**src/rtl/behavioural_gate_bank_pkg.sv**
```systemverilog
// Shared constants for the registered gate bank.
// Holds the legal width bound used to validate the WIDTH parameter.
package behavioural_gate_bank_pkg;

    localparam int MAX_WIDTH = 64;
    localparam int NUM_GATES = 7;

endpackage

```
**src/rtl/behavioural_gate_bank_logic.sv**
```systemverilog
// Combinational core: seven bitwise two-input functions of a and b.
// Ports: a, b (WIDTH) in; and/or/nor/not/nand/xnor/xor _c (WIDTH) out.
module behavioural_gate_bank_logic #(
    parameter int WIDTH = 1
) (
    input  logic [WIDTH-1:0] a,
    input  logic [WIDTH-1:0] b,
    output logic [WIDTH-1:0] and_c,
    output logic [WIDTH-1:0] or_c,
    output logic [WIDTH-1:0] nor_c,
    output logic [WIDTH-1:0] not_c,
    output logic [WIDTH-1:0] nand_c,
    output logic [WIDTH-1:0] xnor_c,
    output logic [WIDTH-1:0] xor_c
);

    always_comb begin
        and_c  = a & b;
        or_c   = a | b;
        nor_c  = ~(a | b);
        not_c  = ~a;
        nand_c = ~(a & b);
        xnor_c = ~(a ^ b);
        xor_c  = a ^ b;
    end

endmodule

```
**src/rtl/behavioural_gate_bank.sv**
```systemverilog
// Registered bank of seven bitwise logic functions, 1-cycle latency.
// Ports: clk, rst (async, active-high), a, b in; seven WIDTH-bit results out.
module behavioural_gate_bank
    import behavioural_gate_bank_pkg::*;
#(
    parameter int WIDTH = 1
) (
    input  logic             clk,
    input  logic             rst,
    input  logic [WIDTH-1:0] a,
    input  logic [WIDTH-1:0] b,
    output logic [WIDTH-1:0] and_out,
    output logic [WIDTH-1:0] or_out,
    output logic [WIDTH-1:0] nor_out,
    output logic [WIDTH-1:0] not_out,
    output logic [WIDTH-1:0] nand_out,
    output logic [WIDTH-1:0] xnor_out,
    output logic [WIDTH-1:0] xor_out
);

    if (WIDTH < 1 || WIDTH > MAX_WIDTH) begin : g_bad_width
        $error("behavioural_gate_bank: WIDTH out of range");
    end

    logic [WIDTH-1:0] and_c;
    logic [WIDTH-1:0] or_c;
    logic [WIDTH-1:0] nor_c;
    logic [WIDTH-1:0] not_c;
    logic [WIDTH-1:0] nand_c;
    logic [WIDTH-1:0] xnor_c;
    logic [WIDTH-1:0] xor_c;

    behavioural_gate_bank_logic #(
        .WIDTH (WIDTH)
    ) u_logic (
        .a      (a),
        .b      (b),
        .and_c  (and_c),
        .or_c   (or_c),
        .nor_c  (nor_c),
        .not_c  (not_c),
        .nand_c (nand_c),
        .xnor_c (xnor_c),
        .xor_c  (xor_c)
    );

    // Reset forces zeros on every output, including the inverting ones;
    // these are not the gate results for a=b=0.
    always_ff @(posedge clk or posedge rst) begin
        if (rst) begin
            and_out  <= '0;
            or_out   <= '0;
            nor_out  <= '0;
            not_out  <= '0;
            nand_out <= '0;
            xnor_out <= '0;
            xor_out  <= '0;
        end else begin
            and_out  <= and_c;
            or_out   <= or_c;
            nor_out  <= nor_c;
            not_out  <= not_c;
            nand_out <= nand_c;
            xnor_out <= xnor_c;
            xor_out  <= xor_c;
        end
    end

endmodule

```
**config.mk**
```make
export PLATFORM = ihp-sg13g2
export DESIGN_NAME = behavioural_gate_bank
export DESIGN_NICKNAME = d
export VERILOG_FILES = /design/src/rtl/behavioural_gate_bank_pkg.sv /design/src/rtl/behavioural_gate_bank_logic.sv /design/src/rtl/behavioural_gate_bank.sv
export SDC_FILE = /design/constraint.sdc
export NUM_CORES = 1
export LEC_CHECK = 0
export BUFFER_PORTS_ARGS = -buffer_cell sg13g2_buf_2
export CAP_MARGIN = 20
export CELL_PAD_IN_SITES_DETAIL_PLACEMENT = 1
export CELL_PAD_IN_SITES_GLOBAL_PLACEMENT = 2
export CORE_AREA = 25 25 88 91
export DETAILED_ROUTE_END_ITERATION = 7
export DIE_AREA = 0 0 113 116
export GPL_TIMING_DRIVEN = 0
export PLACE_DENSITY = 0.44
export SLEW_MARGIN = 20
export SYNTH_ARGS = -nofsm -noshare
export SYNTH_HDL_FRONTEND = slang
export SYNTH_HIERARCHICAL = 1
export SYNTH_SLANG_ARGS = --single-unit
```
**constraint.sdc**
```tcl
create_clock -name clk -period 0.8 [get_ports clk]
set_input_delay 0.08 -clock clk [delete_from_list [all_inputs] [get_ports clk]]
set_output_delay 0.08 -clock clk [all_outputs]
set_load 0.05 [all_outputs]
```
==> impl_metrics.env, run 1 <==
export IMPL_p_int_uw=583.2
export IMPL_timing_critical_path_slowest_stage_cell="sg13g2_dfrbpq_1"
export IMPL_grt_util_all_layers_pct=0.9002
export IMPL_finalInstanceArea_um2=540.7
export IMPL_setup_tns_ns=0
export IMPL_holdPathStages=2
export IMPL_clockRootBuffer="sg13g2_buf_2"
export IMPL_n_tap_cell=0
export IMPL_power_switching_fraction_pct=18.11
export IMPL_status="finished, final reports clean"
export IMPL_final_cell_mix="sg13g2_buf_2 (13), sg13g2_dfrbpq_1 (7), sg13g2_inv_1 (2)"
export IMPL_reported_max_cap_violation_count=0
export IMPL_finalCriticalPeriod_ns=0.5440
export IMPL_num_fill_cells=309
export IMPL_timing_critical_path_to_type="output pin"
export IMPL_drive_gt1_share_pct=48.28
export IMPL_number_of_antenna_violations_at_the_first_check_in_global_routing=0
export IMPL_vias=129
export IMPL_seq_power_share_pct=68.4
export IMPL_area_growth_syn_to_layout_pct=29.57
export IMPL_core_area_um2=4010
export IMPL_totalWireLength_um=765
export IMPL_grt_util_metal3_pct=2.044
export IMPL_ctsHtreeMaxLevel=1
export IMPL_power_share_clock_pct=20.7
export IMPL_fp_dieArea_um2=13110
export IMPL_timing_critical_path_cells="buf_2"
export IMPL_register_area_um2=342.9
export IMPL_post_cts_hold_buffer_count=0
export IMPL_gp_congestion=0.5262
export IMPL_leading_cell_type_in_the_layout_fill_and_taps_excluded="sg13g2_buf_2"
export IMPL_layout_setup_ws_ns=0.2560
export IMPL_yosys_warnings=4
export IMPL_groute_layer_metal4_usage_pct=0
export IMPL_die_height_um=116
export IMPL_cts_repair_resized=0
export IMPL_avgSynthCellArea_um2=27.82
export IMPL_cts_sink_count=7
export IMPL_worstPathRequired_ns=0.72
export IMPL_first_iter_violations=3
export IMPL_worst_pin_slew_ns=0.1201
export IMPL_layout_worst_path_cycle_share_pct=68.00
export IMPL_floorplan_initialDensity_pct=10.41
export IMPL_antenna_left=0
export IMPL_worstSetupPathDepth=1
export IMPL_floorplan_rows=17
export IMPL_synth_fp_nets=19
export IMPL_worst_path_dominant_cell_family="flip-flops"
export IMPL_tritoncts="done"
export IMPL_global_route_usage_metal2_pct=1.477
export IMPL_pre_cts_slack_ns=0.3961
export IMPL_fanout_violations=0
export IMPL_rsz0062_at_grt="false"
export IMPL_grt_busiest_layer="Metal3"
export IMPL_numPortBuffers=10
export IMPL_critical_path_max_stage_delay_ns=0.18
export IMPL_die_width_um=113
export IMPL_hold_slack_ns=0.09314
export IMPL_maxSlewViolCount=0
export IMPL_ffs_latches_synth=7
export IMPL_timing_slew_headroom_pct=95.21
export IMPL_critPathArrivalTime_ns=0.46
export IMPL_grt_overflow_total=0
export IMPL_path_clk_slew_ns=0.04
export IMPL_largest_driver_fanout_on_the_critical_path=1
export IMPL_post_cts_repair_setup_buffers=0
export IMPL_finalCoreUtilization_pct=13.48
export IMPL_peakVddDrop_v=0.0006242
export IMPL_wl_per_cell_um=26.38
export IMPL_antenna_cells=0
export IMPL_tritoncts_num_buffers=3
export IMPL_drt_vias_per_instance=4.448
export IMPL_grt_first_pass_wirelength_um=986
export IMPL_clock_fmax_mhz=1838
export IMPL_final_setup_violation_count=0
export IMPL_crit_path_start_kind="flip-flop"
export IMPL_detail_route_drc_violations=0
export IMPL_power_density_nw_per_um2=1318
export IMPL_design_power_total_uw=712.4
export IMPL_maximum_number_of_pins_on_one_net_before_global_route_repair=8
export IMPL_syn_instance_count=15
export IMPL_timing_final_hold_violations=0
export IMPL_number_of_global_route_vias_before_repair=141
export IMPL_hold_class="primary input to flip-flop"
export IMPL_placed_cells_incl_taps=25
export IMPL_share_comb_of_total_power_pct=10.9
export IMPL_syn_area_um2=417.3
export IMPL_ios=11
export IMPL_firstDrtPassIters=2
export IMPL_path_class="flip-flop to output pin"
export IMPL_maximum_count_of_clock_buffers_along_a_single_path=2
export IMPL_synth_cell_type_count=9
export IMPL_layout_cells_non_filler=29
export IMPL_total_cell_area_at_the_placement_stage_um2=508.0
export IMPL_layout_nets=34
export IMPL_timing_critical_path_buf_inv=1
export IMPL_p_leak_nw=216.2
export IMPL_total_switching_power_uw=129.1
export IMPL_multi_input_area_um2=61.69
export IMPL_synth_seq_area_share_pct=82.17
## cell usage after synthesis
master | count | area (um^2)
sg13g2_inv_2 | 1 | 7.258
sg13g2_and2_1 | 1 | 9.072
sg13g2_inv_1 | 1 | 5.443
sg13g2_nand2_1 | 1 | 7.258
sg13g2_or2_1 | 1 | 9.072
sg13g2_xnor2_1 | 1 | 14.52
sg13g2_nor2_1 | 1 | 7.258
sg13g2_dfrbpq_1 | 7 | 342.9
sg13g2_xor2_1 | 1 | 14.52
## path summary, 6_finish.rpt
check	from	end	slack, ns
worst max-delay path	and_out	and_out	0.26
max in group asynchronous	rst	and_out	0.58
worst min-delay path	b	nor_out	0.09
min in group asynchronous	rst	nand_out	0.20
## sequential cells by signal, indices dropped and copies added, names as in the netlist
signal / cells
or_out: 1
and_out: 1
xor_out: 1
xnor_out: 1
nand_out: 1
not_out: 1
nor_out: 1
## layer usage
layer | share of wire, % | wire [um] | up-vias
Metal5 | 0 | 0 | -
Metal3 | 69 | 527 | 0
Metal4 | 0 | 0 | 0
Metal2 | 31 | 237 | 51
Metal1 | - | - | 78
## area by class of cell
class,instances,share of cell area (%)
inverters,2,2.349
flip-flops and latches,7,63.42
clock buffers,3,5.034
clock inverters,1,1.007
multi-input cells,6,11.41
repair buffers,10,16.78
## cells by family (layout without fill, tap and decap cells)
family,count (synthesis),count (layout),share of synthesized area [%]
flops,7,7,82.17
simple gates,4,4,7.826
xor+xnor,2,2,6.957
buf+inv,2,16,3.043
## power groups by stage
stage | Clock (mW) | Combinational, mW | Sequential [mW]
finish | 0.148 | 0.0776 | 0.487
global route | 0.167 | 0.0825 | 0.488
global placement | 0 | 0.0802 | 0.492
detailed placement | 0 | 0.0791 | 0.492
floorplan | 0 | 0.0106 | 0.530
CTS | 0.151 | 0.0792 | 0.487
No activity file was read; power rests on OpenSTA's default activity.
==> run 2, diff against run 1 <==
--- a/config.mk
+++ b/config.mk
@@ -5,6 +5,7 @@
 export SDC_FILE = /design/constraint.sdc
 export NUM_CORES = 1
 export LEC_CHECK = 0
+export ABC_AREA = 1
 export BUFFER_PORTS_ARGS = -buffer_cell sg13g2_buf_2
 export CAP_MARGIN = 20
 export CELL_PAD_IN_SITES_DETAIL_PLACEMENT = 1
==> run 2 against run 1 <==
- sequential power about the same
- combinational power about the same
- core utilization unchanged
- flip-flop and latch count unchanged
- sequential share of layout area unchanged
- synthesized area unchanged
- critical path depth unchanged
- power up 1.1%
- worst hold slack worse by 0.0041 ns
- critical path type unchanged
- largest cell class unchanged
==> impl_metrics.env, run 2 <==
export IMPL_totalWireLength_um=802
export IMPL_reported_max_cap_violation_count=0
export IMPL_cts_sink_count=7
export IMPL_number_of_global_route_vias_before_repair=156
export IMPL_die_height_um=116
export IMPL_firstDrtPassIters=2
export IMPL_ctsHtreeMaxLevel=1
export IMPL_hold_class="primary input to flip-flop"
export IMPL_layout_nets=34
export IMPL_synth_seq_area_share_pct=82.17
export IMPL_crit_path_start_kind="flip-flop"
export IMPL_timing_final_hold_violations=0
export IMPL_p_leak_nw=215.1
export IMPL_layout_cells_non_filler=29
export IMPL_largest_driver_fanout_on_the_critical_path=1
export IMPL_ios=11
export IMPL_timing_slew_headroom_pct=95.22
export IMPL_layout_worst_path_cycle_share_pct=69.01
export IMPL_timing_critical_path_cells="buf_2"
export IMPL_core_area_um2=4010
export IMPL_status="finished, final reports clean"
export IMPL_synth_top_cells_by_count="sg13g2_dfrbpq_1 (7), sg13g2_inv_1 (3)"
export IMPL_cts_repair_resized=0
export IMPL_syn_instance_count=15
export IMPL_maximum_number_of_pins_on_one_net_before_global_route_repair=8
export IMPL_ffs_latches_synth=7
export IMPL_die_width_um=113
export IMPL_power_density_nw_per_um2=1332
export IMPL_syn_area_um2=417.3
export IMPL_post_cts_repair_setup_buffers=0
export IMPL_worst_pin_slew_ns=0.1199
export IMPL_floorplan_initialDensity_pct=10.41
export IMPL_critical_path_max_stage_delay_ns=0.18
export IMPL_maxSlewViolCount=0
export IMPL_vias=144
export IMPL_synth_cell_type_count=7
export IMPL_first_iter_violations=4
export IMPL_total_switching_power_uw=137.7
export IMPL_timing_critical_path_to_type="output pin"
export IMPL_critPathArrivalTime_ns=0.47
export IMPL_clock_fmax_mhz=1811
export IMPL_power_share_clock_pct=21.6
export IMPL_netlist_area_leader_share_pct=82.17
export IMPL_setup_worst_path_end="nand_out"
export IMPL_wl_per_cell_um=27.66
export IMPL_number_of_antenna_violations_at_the_first_check_in_global_routing=0
export IMPL_avgSynthCellArea_um2=27.82
export IMPL_yosys_warnings=4
export IMPL_share_comb_of_total_power_pct=10.8
export IMPL_synth_largest_area_cell="sg13g2_dfrbpq_1"
export IMPL_synth_fp_nets=19
export IMPL_leading_cell_type_in_the_layout_fill_and_taps_excluded="sg13g2_buf_2"
export IMPL_finalCriticalPeriod_ns=0.5521
export IMPL_post_cts_hold_buffer_count=0
export IMPL_drive_gt1_share_pct=55.17
export IMPL_hold_slack_ns=0.08904
export IMPL_yosys_cell_count_top_type="sg13g2_dfrbpq_1"
export IMPL_detail_route_drc_violations=0
export IMPL_tritoncts_num_buffers=3
export IMPL_seq_power_share_pct=67.6
export IMPL_floorplan_rows=17
export IMPL_tritoncts="done"
export IMPL_grt_util_all_layers_pct=0.9941
export IMPL_worstSetupPathDepth=1
export IMPL_setup_tns_ns=0
export IMPL_fanout_violations=0
export IMPL_final_setup_violation_count=0
export IMPL_p_int_uw=582.3
export IMPL_startpoint="nand_out"
export IMPL_final_cell_mix="sg13g2_buf_2 (13), sg13g2_dfrbpq_1 (7), sg13g2_inv_1 (4)"
export IMPL_timing_critical_path_slowest_stage_cell="sg13g2_dfrbpq_1"
export IMPL_timing_critical_path_buf_inv=1
export IMPL_grt_overflow_total=0
export IMPL_antenna_cells=0
export IMPL_clockRootBuffer="sg13g2_buf_2"
export IMPL_placed_cells_incl_taps=25
export IMPL_worst_path_dominant_cell_family="flip-flops"
export IMPL_num_fill_cells=309
export IMPL_worstPathRequired_ns=0.72
export IMPL_power_switching_fraction_pct=19.11
export IMPL_ys_top_cells_by_area="sg13g2_dfrbpq_1 (82%), sg13g2_inv_1 (3.9%), sg13g2_xnor2_1 (3.5%), sg13g2_xor2_1 (3.5%), sg13g2_nand2_2 (2.6%)"
export IMPL_gp_congestion=0.5280
export IMPL_rsz0062_at_grt="false"
export IMPL_drt_vias_per_instance=4.966
export IMPL_peakVddDrop_v=0.003073
export IMPL_numPortBuffers=10
export IMPL_n_tap_cell=0
export IMPL_area_growth_syn_to_layout_pct=29.57
export IMPL_yosys_most_used_dff="sg13g2_dfrbpq_1"
export IMPL_fp_dieArea_um2=13110
export IMPL_maximum_count_of_clock_buffers_along_a_single_path=2
export IMPL_antenna_left=0
export IMPL_path_class="flip-flop to output pin"
export IMPL_holdPathStages=2
export IMPL_grt_first_pass_wirelength_mm=1.166
export IMPL_path_clk_slew_ns=0.04
## run 2: changes by cell type in the layout (fill, tap and decap cells not counted)
cell,before,now
sg13g2_nand2_1,1,0
sg13g2_or2_1,1,0
sg13g2_inv_1,2,4
sg13g2_and2_1,1,0
sg13g2_nor2_2,0,1
sg13g2_nand2_2,0,1
sg13g2_nor2_1,1,0
## run 2: routing by layer
metal   wire (um)  vias to the layer above  track usage [%]  part of all wire (%)
Metal1          -                       75                -                     -
Metal5          0                        -                0                     0
Metal3        565                        0            2.324                    70
Metal2        236                       69            1.547                    29
Metal4          0                        0                0                     0
## run 2: cells by family (layout without fill, tap and decap cells)
| group | count (synthesis) | count (layout) | share of synthesized area, % |
|---|---|---|---|
| flops | 7 | 7 | 82.17 |
| buf+inv | 4 | 18 | 5.652 |
| xor+xnor | 2 | 2 | 6.957 |
| simple gates | 2 | 2 | 5.217 |
## run 2: power groups by stage
stage,Combinational [mW],Sequential (mW),Clock [mW]
final,0.0777,0.487,0.156
after global routing,0.0831,0.488,0.180
after CTS,0.0792,0.487,0.162
after detailed placement,0.0792,0.492,0
after global placement,0.0793,0.493,0
after floorplan,0.0105,0.530,0
## run 2: cell type report
type                            instances  area, um^2  area share [%]
Timing Repair Buffer                   10       90.72           16.78
Clock inverter                          1       5.443           1.007
Clock buffer                            3       27.22           5.034
Sequential cell                         7       342.9           63.42
Inverter                                4       23.59           4.362
Multi-Input combinational cell          4       50.80           9.396
## run 2: how the worst min path moves through the flow
stage,from,end,slack [ns]
finish,b,nor_out,0.09
global route,a,not_out,0.08
CTS,b,nor_out,0.08
detailed placement,a,not_out,0.25
global placement,b,nor_out,0.25
floorplan,a,not_out,0.13
## run 2: per-stage QoR
step	cell area, um^2	utilization (%)	setup WS (ns)	power [mW]
global route	540.7	13.48	0.2090	0.7507
CTS	540.7	13.48	0.2329	0.7280
detailed placement	508.0	12.67	0.4000	0.5714
global placement	508.0	12.67	0.3952	0.5720
finish	540.7	13.48	0.2479	0.7202
floorplan	417.3	-	0.4336	0.5402
